<file path="config.mk">
export PLATFORM = asap7
export DESIGN_NAME = booth_mul_arbiter
export DESIGN_NICKNAME = d
export VERILOG_FILES = /design/src/rtl/booth_mul_arbiter.sv
export SDC_FILE = /design/constraint.sdc
export NUM_CORES = 1
export LEC_CHECK = 0
export BUFFER_PORTS_ARGS = -buffer_cell BUFx2_ASAP7_75t_R
export CAP_MARGIN = 20
export CORE_ASPECT_RATIO = 0.6
export CORE_MARGIN = 3
export CORE_UTILIZATION = 50
export CORNER = TC
export CTS_CLUSTER_DIAMETER = 40
export DETAILED_ROUTE_END_ITERATION = 10
export GPL_TIMING_DRIVEN = 0
export PLACE_DENSITY = 0.8
export SYNTH_ARGS = -nofsm -noshare
export SYNTH_HDL_FRONTEND = slang
export SYNTH_SLANG_ARGS = --single-unit
</file>
<file path="constraint.sdc">
# times in ps, capacitances in fF
create_clock -name clk -period 277 [get_ports clk]
set_clock_uncertainty 10 [all_clocks]
set_input_delay 41.55 -clock clk [delete_from_list [all_inputs] [get_ports clk]]
set_output_delay 41.55 -clock clk [all_outputs]
set_load 10 [all_outputs]
</file>
<file path="src/rtl/booth_mul_arbiter.sv">
// booth_mul_arbiter: round-robin sharing of one sequential Booth multiplier between two requesters,
// sequencing load/run timing and returning the ID-tagged product on one response channel.
module booth_mul_arbiter #(
    parameter int N       = 4,
    parameter int MUL_LAT = 5
) (
    input  logic           clk,
    input  logic           rst,
    input  logic           req0_valid,
    output logic           req0_ready,
    input  logic [N-1:0]   req0_mr,
    input  logic [N-1:0]   req0_md,
    input  logic           req1_valid,
    output logic           req1_ready,
    input  logic [N-1:0]   req1_mr,
    input  logic [N-1:0]   req1_md,
    output logic           mul_load,
    output logic [N-1:0]   mul_mr,
    output logic [N-1:0]   mul_md,
    input  logic [2*N-1:0] mul_out,
    output logic           rsp_valid,
    input  logic           rsp_ready,
    output logic           rsp_id,
    output logic [2*N-1:0] rsp_prod,
    output logic           busy
);
    localparam int CW = $clog2(MUL_LAT + 1);

    typedef enum logic [1:0] {IDLE, LOAD, RUN, DONE} state_t;

    state_t          state, state_nxt;
    logic [CW-1:0]   cnt;
    logic            last_grant, grant, grant_vld, accept, cnt_done;

    always_comb begin
        grant_vld  = req0_valid || req1_valid;
        grant      = (req0_valid && req1_valid) ? ~last_grant : req1_valid;
        // ready is gated by rst so it stays low for the whole reset assertion
        req0_ready = rst && (state == IDLE) && grant_vld && !grant;
        req1_ready = rst && (state == IDLE) && grant_vld && grant;
        accept     = req0_ready || req1_ready;
        cnt_done   = cnt == CW'(MUL_LAT - 1);
        mul_load   = state != RUN;
        busy       = state != IDLE;
        state_nxt  = state;
        case (state)
            IDLE:    state_nxt = accept ? LOAD : IDLE;
            LOAD:    state_nxt = RUN;
            RUN:     state_nxt = cnt_done ? DONE : RUN;
            default: state_nxt = rsp_ready ? IDLE : DONE;
        endcase
    end

    always_ff @(posedge clk or negedge rst) begin
        if (!rst) begin
            state      <= IDLE;
            last_grant <= 1'b1;
            cnt        <= '0;
            mul_mr     <= '0;
            mul_md     <= '0;
            rsp_valid  <= 1'b0;
            rsp_id     <= 1'b0;
            rsp_prod   <= '0;
        end else begin
            state <= state_nxt;
            cnt   <= (state == RUN) ? cnt + 1'b1 : '0;
            if (accept) begin
                mul_mr     <= grant ? req1_mr : req0_mr;
                mul_md     <= grant ? req1_md : req0_md;
                rsp_id     <= grant;
                last_grant <= grant;
            end
            if (state == RUN && cnt_done) begin
                rsp_prod  <= mul_out;
                rsp_valid <= 1'b1;
            end
            if (state == DONE && rsp_ready)
                rsp_valid <= 1'b0;
        end
    end
endmodule

</file>
# == Word level (Yosys, flattened, before mapping) ==
# Index checks and enable logic that the tools add are counted.
# word_totals
register_bits,24
inputBits,29
out_inout_bits,22
wordCells,38
# op_classes
add_sub_neg,1
eq_ne,5
n_mux,10
bitwise_logic,1
n_reduce_logical,13
# op_table
cell,n
$mux W4,2
$logic_and A1 B1 Y1,7
$pmux W2 S3,1
$mux W1,5
$eq A2 B2 Y1 const B,2
$reduce_bool A2 Y1,2
$add A3 B1 Y3 const B,1
$eq A3 B3 Y1 const B,1
$mux W3,1
$eq A2 B1 Y1 const B,1
$logic_not A2 Y1,1
$logic_or A1 B1 Y1,2
$mux W2,1
$ne A2 B2 Y1 const B,1
$logic_not A1 Y1,1
$not A1 Y1,1

# == Logic depth before layout (Yosys ltp) ==
# Gate-level depths: netlist of the first run.
# logic_depth
depth_word,7
depth_mapped,7
depth_no_buf,4

# == Worst setup path after synthesis of the first run ==
# No wires, ideal clock.
# synth_timing
path_type,register to register
startpoint,reg state[1]
endpoint,reg rsp_id
setup_ps,20.4
arrival_ps,207.8
required_ps,246.6
slack_ps,38.7
path_stages_with_launch,5
n_path_buf,0
period_less_slack_ps,238.3
cell_sequence,DFFASRHQNx1 > AND3x1 > OAI21x1 > NOR2x1 > AO21x1
# synth_via
elab_chain_cells,5
# synth_lines
element,line_no,source
"start, declared",31,"state_t state, state_nxt;"
"start signal, assigned",65,state <= state_nxt;
$logic_not A2 Y1,40,req1_ready = rst && (state == IDLE) && grant_vld && grant;
$logic_and A1 B1 Y1 (3 in series),40,
named net req1_ready,14,"output logic req1_ready,"
$logic_or A1 B1 Y1,41,accept = req0_ready || req1_ready;
"end signal, assigned",70,rsp_id <= grant;
"end, declared",23,"output logic rsp_id,"
# The timed path passes the listed nets, and every way through them passes these cells.
# A chain may end at the register's enable or synchronous reset.

# == Final worst setup path of the first run ==
# layout_timing
startpoint,reg state[1]
endpoint,out req1_ready
# layout_via
elab_chain_cells,4
# layout_lines
element,line_no
$logic_not A2 Y1,40
$logic_and A1 B1 Y1 (3 in series),40
"end, declared",14
# Every way passes these cells.

==> out/qor.csv, run 1 <==
metric,value,unit
largest net degree at the start of global routing,24,
Die ar.,147,µm²
RSZ-0062 raised after global routing,yes,
"non-filler cells, final",254,
number of global-route vias before repair,1514,
layout cell share with drive strength beyond 1,49.5,%
vias,1497,
M4 routed WL,60,µm
Bufs on Longest Clock Path,2,
switching pwr,0.345,mW
switching share of power,48.7,%
Max Fclk,3.58,GHz
simple-gate portion of the synthesized area,15.5,%
first-pass GRT wire length,765,µm
XOR/XNOR Fraction of Synth Area,0.884,%
"Reg clk slew, reported paths",37,ps
Main synth FF type,DFFASRHQNx1,
Synth-to-Final Area Change,41.6,%
mean post-synth cell area,0.142,µm²
Yosys top cell area share,50.1,%
Flop pwr share,30.5,%
M3 wire length,209,µm
failing checks,negative setup slack,
"Core Util, Final",77.1,%
Worst Setup End Kind,output pin,
Starting DRT DRC Count,32,
startpoint types,register,
Gate power share,63.9,%
Starting Density,54.4,%
status,finished with violations,
total core area,33.4,µm²
drt total wl,492,µm
Compound-Gate Fraction of Synth Area,21.5,%
Internal Power,0.364,mW
Yosys warnings,1,
CP arrival,228,ps
M2 WL,142,µm
fin crit period,280,ps
"Hold Vio Cnt, Final",0,
clock network power share,5.6,%
Adder-Cell Fraction of Synth Area,0,%
worst vdd ir,7.29,mV
GPL Wtd Cong,0.522,
area of the mapped netlist,18.2,µm²
relative slew slack,68.0,%
Post-Place Cells,233,
Synth area leader,DFFASRHQNx1,
max layer used,M5,
Clock Sinks,24,
CTS tree,built,
"top cells by area, synth","DFFASRHQNx1 (50%), NAND2x1 (9.2%), OA21x2 (9.0%)",
hpwl dp,392,µm
Required @ worst endpoint,225,ps
H-tree lvl count,1,
ys async rst share,100,%
Crit Path Category,register to output pin,
"antenna viol nets, final",0,
Fin Setup TNS,-4.55,ps
TritonCTS buffer count,3,
num rows,16,
grt total ovfl,0,
class of the worst hold path,primary input to asynchronous set/reset pin,
# IOs,51,
Final Max Slew Viols,0,
final setup vio count,2,
Worst Path Max Fanout,4,
routed vias/inst,5.89,
Die H,10.7,µm
cells after synthesis,128,
Tightest Pin Transition,102,ps
final setup margin,-2.70,ps
Die W,13.8,µm
IO Port Bufs,50,
sequential element share of the synthesized area,50.1,%
fin area,25.7,µm²
clock root buffer master,BUFx2,
Max-Cap Viols,0,
wire per inst,1.94,µm
Final #Nets,253,
DRT Pass-1 Iters,2,
PwrDens,27600,nW/µm²
Placed Area,23.7,µm²
n_diodes,0,
Clock Latency Late Sink,48,ps
Static Leak,19.4,nW
Final Power,0.709,mW
Tcrit/Tclk final,101,%
GRT Total Usage,4.14,%
"flops & latches, synth",24,
largest family of logic cells by synthesized area,compound AO/OA/AOI/OAI gates,
DRC Markers,0,
Netlist cell types,19,
[cells by family (layout without fill, tap and decap cells)]
logic type                count (synthesis)  in the layout
AOI/OAI and AO/OA                        38             38
xor gates and xnor gates                  1              1
buffers and inverters                    32            103
DFF                                      24             24
other                                     1             24
and+or+nand+nor                          32             32
[timing repair]
| action | in CTS | in global routing |
|---|---|---|
| setup buffers | 5 | 3 |
| setup endpoints to repair | 3 | 4 |
| endpoints found under the hold margin | 30 | 1 |
| resized for setup | 10 | 1 |
| pin swaps | 1 | 1 |
| hold buffers | 10 | 1 |
[metal layers]
layer,vias to the layer above,GRT usage [%]
M1,572,-
M2,777,6.47
M3,106,7.72
M4,42,2.64
M5,0,3.87
M6,0,0
M7,-,0
[per-stage QoR]
stage,hold WS (ps),worst slack (ps)
floorplan,4.88,38.7
global placement,51.8,-3.41
detailed placement,52.4,-6.51
CTS,1.15,-5.17
global route,1.73,-8.55
finish,2.75,-2.70
[synth_stat cells, types with 2 or more instances]
| cell | count |
|---|---|
| AND2x2 | 3 |
| AND3x1 | 5 |
| AO21x1 | 10 |
| BUFx6f | 4 |
| DFFASRHQNx1 | 24 |
| INVx1 | 23 |
| INVx2 | 2 |
| NAND2x1 | 19 |
| OA211x2 | 9 |
| OA21x2 | 16 |
| OAI21x1 | 3 |
| OR3x1 | 3 |
[power groups by stage]
stage / Clock [mW] / Sequential, mW / Combinational [mW]
6_report: 0.0399 / 0.216 / 0.453
2_1_floorplan: 0 / 0.215 / 0.349
5_1_grt: 0.0424 / 0.220 / 0.471
4_1_cts: 0.0400 / 0.215 / 0.453
3_5_place_dp: 0 / 0.220 / 0.428
3_3_place_gp: 0 / 0.218 / 0.424
[cell usage in the layout (no fill, tap or decap)]
cell type | netlist | final
AND2x2 | 3 | 3
OAI21x1 | 3 | 3
BUFx6f | 4 | 7
AND3x1 | 5 | 4
AO21x1 | 10 | 10
NAND2x1 | 19 | 19
NOR2x1 | 1 | 1
OR3x1 | 3 | 3
DFFASRHQNx1 | 24 | 24
BUFx12f | 1 | 1
XOR2x2 | 1 | 1
TIEHIx1 | 1 | 24
OR4x1 | 1 | 1
AND3x4 | 0 | 1
BUFx2 | 1 | 62
OA21x2 | 16 | 16
INVx1 | 23 | 23
OA211x2 | 9 | 9
INVx2 | 2 | 2
BUFx3 | 1 | 8
[layout make-up]
cell class,count,area [µm²]
Sequential cell,24,9.10
Fill cell,167,7.65
Multi-Input combinational cell,71,7.00
Timing Repair Buffer,69,5.37
Inverter,25,1.12
Tie cell,24,1.05
Tap cell,32,0.933
Buffer,6,0.919
Clock buffer,3,0.219
[worst max-delay path, stage by stage, from the launching register on]
cell and delay (ps):
DFFASRHQNx1 78, AND3x4 35, OAI21x1 14, NOR2x1 22, BUFx6f 28
[final timing paths]
path / cells after the start / startpoint / slack [ps] / end
max in group asynchronous: 3 / rst / 198 / rsp_prod[6]
min in group clk: 3 / mul_out[0] / 15 / rsp_prod[0]
max: 4 / state[1] / -3 / req1_ready
max reg2reg: 7 / state[0] / 23 / rsp_prod[7]
min reg2reg: 2 / mul_md[3] / 58 / mul_md[3]
min: 3 / rst / 3 / last_grant
[flip-flops by register name (all words and copies together) (netlist names)]
name	flops
cnt	3
last_grant	1
mul_md	4
mul_mr	4
rsp_id	1
rsp_prod	8
rsp_valid	1
state	2
Power figures use the tool's default switching activity.
==> inputs of run 2 (changes only) <==
--- a/config.mk
+++ b/config.mk
@@ -11,6 +11,7 @@
 export CORE_MARGIN = 3
 export CORE_UTILIZATION = 50
 export CORNER = TC
+export CTS_BUF_LIST = BUFx4_ASAP7_75t_R BUFx8_ASAP7_75t_R BUFx16f_ASAP7_75t_R
 export CTS_CLUSTER_DIAMETER = 40
 export DETAILED_ROUTE_END_ITERATION = 10
 export GPL_TIMING_DRIVEN = 0
==> out/qor.csv, run 2 (same netlist as run 1, synthesis figures left out) <==
metric,value,unit
H-tree lvl count,1,
total core area,33.4,µm²
vias,1482,
relative slew slack,67.5,%
M4 routed WL,60,µm
Die W,13.8,µm
DRC Markers,0,
Tightest Pin Transition,104,ps
Clock Sinks,24,
# IOs,51,
Max-Cap Viols,0,
max layer used,M5,
final setup margin,-4.63,ps
Flop pwr share,30.6,%
clock network power share,6.8,%
Crit Path Category,register to output pin,
grt total ovfl,0,
PwrDens,27900,nW/µm²
switching pwr,0.344,mW
Clock Latency Late Sink,52,ps
FF/Latch Area,9.10,µm²
Starting Density,54.4,%
Internal Power,0.366,mW
IO Port Bufs,50,
Die ar.,147,µm²
Bufs on Longest Clock Path,2,
most frequent cells in the layout,"BUFx2 (58), DFFASRHQNx1 (24), TIEHIx1 (24)",
"most common cell after layout, fill and taps aside",BUFx2,
n_diodes,0,
GRT Total Usage,4.19,%
GPL Wtd Cong,0.522,
Worst Setup End Kind,output pin,
Worst Path Max Fanout,4,
max reg flops,8,
DRT Pass-1 Iters,4,
M3 wire length,212,µm
num rows,16,
first-pass GRT wire length,776,µm
Tcrit/Tclk final,102,%
Gate power share,62.6,%
hpwl dp,392,µm
multi-input logic area,7.00,µm²
Largest Register,rsp_prod,
largest net degree at the start of global routing,24,
TritonCTS buffer count,3,
layout cell share with drive strength beyond 1,48.9,%
clock root buffer master,BUFx4,
Max Fclk,3.55,GHz
class of the worst hold path,primary input to register,
final setup vio count,2,
switching share of power,48.5,%
fin crit period,282,ps
drt total wl,499,µm
status,finished with violations,
Starting DRT DRC Count,36,
worst vdd ir,6.43,mV
Synth-to-Final Area Change,40.4,%
Required @ worst endpoint,225,ps
failing checks,negative setup slack,
Final #Nets,250,
"antenna viol nets, final",0,
"Hold Vio Cnt, Final",0,
fillers,174,
RSZ-0062 raised after global routing,yes,
Static Leak,19.2,nW
routed vias/inst,5.90,
wire per inst,1.99,µm
startpoint types,register,
Placed Area,23.7,µm²
Fin Setup TNS,-8.71,ps
Final Max Slew Viols,0,
"Reg clk slew, reported paths",23,ps
number of global-route vias before repair,1530,
fin area,25.5,µm²
CTS tree,built,
biggest regs,"rsp_prod x8, mul_md x4, mul_mr x4",
CP arrival,230,ps
Final Power,0.710,mW
M2 WL,145,µm
Die H,10.7,µm
-- run 2: cell count changes in the layout (fill, tap and decap cells not counted) --
cell,change
BUFx2,-4
BUFx3,-1
BUFx4,+3
BUFx6f,-1
-- run 2: area by class of cell --
| cell class | instances | share of cell area, % |
|---|---|---|
| Tap cell | 32 | 3.66 |
| Clock buffer | 3 | 1.20 |
| Buffer | 6 | 3.60 |
| Sequential cell | 24 | 35.7 |
| Tie cell | 24 | 4.12 |
| Multi-Input combinational cell | 71 | 27.5 |
| Inverter | 25 | 4.41 |
| Timing Repair Buffer | 66 | 19.9 |
-- run 2: per-stage QoR --
stage          hold slack (ps)  utilization, %  setup slack (ps)  cells
2_1_floorplan             4.88               -              38.7    151
5_1_grt                  0.232            76.4             -9.85    251
6_report                  2.27            76.4             -4.63    251
3_3_place_gp              51.8            71.2             -3.41    233
3_5_place_dp              52.4            71.2             -6.51    233
4_1_cts                   1.13            76.7             -5.91    252
-- run 2: path summary, 6_finish.rpt --
kind	from	endpoint	slack (ps)	cells after the start
min in group asynchronous	rst	last_grant	3	3
setup reg to reg	state[0]	rsp_prod[7]	4	8
max in group asynchronous	rst	mul_mr[2]	201	3
hold / removal	mul_out[7]	rsp_prod[7]	2	2
hold reg to reg	rsp_prod[6]	rsp_prod[6]	60	2
setup / recovery	state[1]	req1_ready	-5	4
-- run 2: critical path, cell delays in order (launching register included) --
cell	delay, ps
DFFASRHQNx1	76
AND3x4	36
OAI21x1	14
NOR2x1	21
BUFx6f	28
-- run 2: repair_timing --
| item | 4_1_cts | 5_1_grt |
|---|---|---|
| endpoints found under the hold margin | 30 | 0 |
| hold buffers | 10 | 0 |
| resized for setup | 8 | 1 |
| setup buffers | 6 | 0 |
| endpoints found under the setup margin | 3 | 5 |
| pin swaps | 1 | 0 |
-- run 2: per-layer routing --
metal	vias to the layer above	track usage, %
M4	39	2.74
M6	0	0
M7	-	0
M5	0	3.70
M3	98	7.82
M1	566	-
M2	779	6.63
-- run 2: power by group through the flow --
stage | Clock, mW | Sequential, mW | Combinational [mW]
final | 0.0483 | 0.217 | 0.445
after global routing | 0.0508 | 0.221 | 0.463
after CTS | 0.0485 | 0.216 | 0.452
after detailed placement | 0 | 0.220 | 0.428
after global placement | 0 | 0.218 | 0.424
after floorplan | 0 | 0.215 | 0.349
==> inputs of run 3 (changes only) <==
--- a/config.mk
+++ b/config.mk
@@ -8,7 +8,6 @@
 export BUFFER_PORTS_ARGS = -buffer_cell BUFx2_ASAP7_75t_R
 export CAP_MARGIN = 20
 export CORE_ASPECT_RATIO = 0.6
-export CORE_MARGIN = 3
 export CORE_UTILIZATION = 50
 export CORNER = TC
 export CTS_BUF_LIST = BUFx4_ASAP7_75t_R BUFx8_ASAP7_75t_R BUFx16f_ASAP7_75t_R
==> out/qor.csv, run 3 (same netlist as run 1, synthesis figures left out) <==
metric,value,unit
startpoint types,register,
layout cell share with drive strength beyond 1,51.3,%
num rows,16,
Bufs on Longest Clock Path,2,
routed vias/inst,5.62,
fin area,26.4,µm²
Worst Setup End Kind,output pin,
Clock Latency Late Sink,52,ps
n_diodes,0,
fillers,176,
max reg flops,8,
IO Port Bufs,50,
largest net degree at the start of global routing,24,
Max-Cap Viols,0,
hold_ws,14.5,ps
relative slew slack,66.9,%
fin crit period,272,ps
Die ar.,65.2,µm²
Slowest cell on crit path,DFFASRHQNx1,
max incr delay on CP,68,ps
Worst Path Max Fanout,5,
clock root buffer master,BUFx4,
H-tree lvl count,1,
"Reg clk slew, reported paths",24,ps
PwrDens,28000,nW/µm²
Tcrit/Tclk final,98.2,%
TritonCTS buffer count,3,
Die W,9.78,µm
wire per inst,1.52,µm
"Top cell by count, worst path",BUFx3,
vias,1460,
final setup vio count,0,
"Core Util, Final",79.2,%
drt total wl,394,µm
Crit Path Category,register to output pin,
Clock Sinks,24,
"most common cell after layout, fill and taps aside",BUFx2,
"CP delay by family, top",buffers and inverters,
Tightest Pin Transition,106,ps
Fin Setup TNS,0,ps
Largest Register,rsp_prod,
Placed Area,23.7,µm²
Worst Setup SP,state[1],
"antenna viol nets, final",0,
number of global-route vias before repair,1485,
CP arrival,221,ps
class of the worst hold path,primary input to asynchronous set/reset pin,
"Hold Vio Cnt, Final",0,
Max Fclk,3.68,GHz
worst r2r src,state[0],
CTS tree,built,
M3 wire length,187,µm
DRT Pass-1 Iters,3,
GPL Wtd Cong,0.511,
Final #Nets,258,
Final Max Slew Viols,0,
CP Buf/Inv Count,3,
total core area,33.4,µm²
GRT Total Usage,7.72,%
status,finished clean,
Required @ worst endpoint,225,ps
Die H,6.67,µm
grt total ovfl,0,
first-pass GRT wire length,646,µm
worst vdd ir,7.43,mV
Starting Density,54.4,%
DRC Markers,0,
Synth-to-Final Area Change,45.5,%
# IOs,51,
most frequent cells in the layout,"BUFx2 (59), DFFASRHQNx1 (24), TIEHIx1 (24)",
Static Leak,20.7,nW
Final Power,0.739,mW
M2 WL,141,µm
M4 routed WL,39,µm
biggest regs,"rsp_prod x8, mul_md x4, mul_mr x4",
Starting DRT DRC Count,15,
crit path cell chain,BUFx3 > BUFx3 > NAND2x1 > BUFx3,
hpwl dp,282,µm
-- run 3: cell count changes in the layout (fill, tap and decap cells not counted), sizes merged --
cell  before  now
BUF       75   84
-- run 3: routing by layer --
layer | global-route usage [%] | part of all wire, % | vias to the layer above
M5 | 3.34 | 6.6 | 0
M4 | 3.18 | 9.9 | 35
M3 | 16.2 | 47 | 99
M1 | - | - | 583
M7 | 0 | 0 | -
M2 | 15.3 | 36 | 743
M6 | 0 | 0 | 0
-- run 3: final cells by class --
type,count,area (µm²),share of cell area [%]
multi-input combinational,71,7.00,26.5
timing repair buffer,74,5.80,22.0
buffer,6,0.919,3.48
clock buffer,4,0.481,1.82
inverter,25,1.14,4.30
tap,32,0.933,3.53
sequential,24,9.10,34.4
tie,24,1.05,3.97
-- run 3: worst register-to-register path, stage by stage (launching register included) --
cell	delay [ps]
DFFASRHQNx1	66
BUFx3	26
BUFx3	20
INVx2	6
OR4x1	37
BUFx6f	26
BUFx12f	24
NAND2x1	11
OA21x2	23
-- run 3: final timing paths --
kind,end,slack (ps),cells past startpoint
max,busy,5,4
min,last_grant,15,4
max reg2reg,rsp_prod[7],12,8
min reg2reg,mul_mr[3],60,2
max in group asynchronous,mul_mr[1],187,4
min in group clk,rsp_prod[3],15,3
-- run 3: repair_timing --
| action | 4_1_cts | 5_1_grt |
|---|---|---|
| setup buffers | 8 | 4 |
| gates resized for setup | 7 | 6 |
| endpoints found under the hold margin | 31 | 0 |
| endpoints found under the setup margin | 3 | 3 |
| pin swaps | 2 | 1 |
| hold buffers | 12 | 0 |
-- run 3: where the power goes --
part,internal [mW],switching [mW]
logic,0.185,0.277
clock network,0.0317,0.0295
registers,0.177,0.0389
total,0.394,0.345
-- run 3: through the flow --
stage / worst slack, ps / instances
2_1_floorplan: 38.7 / 151
3_3_place_gp: -1.70 / 233
3_5_place_dp: -5.50 / 233
4_1_cts: -1.87 / 257
5_1_grt: -0.607 / 260
6_report: 4.95 / 260
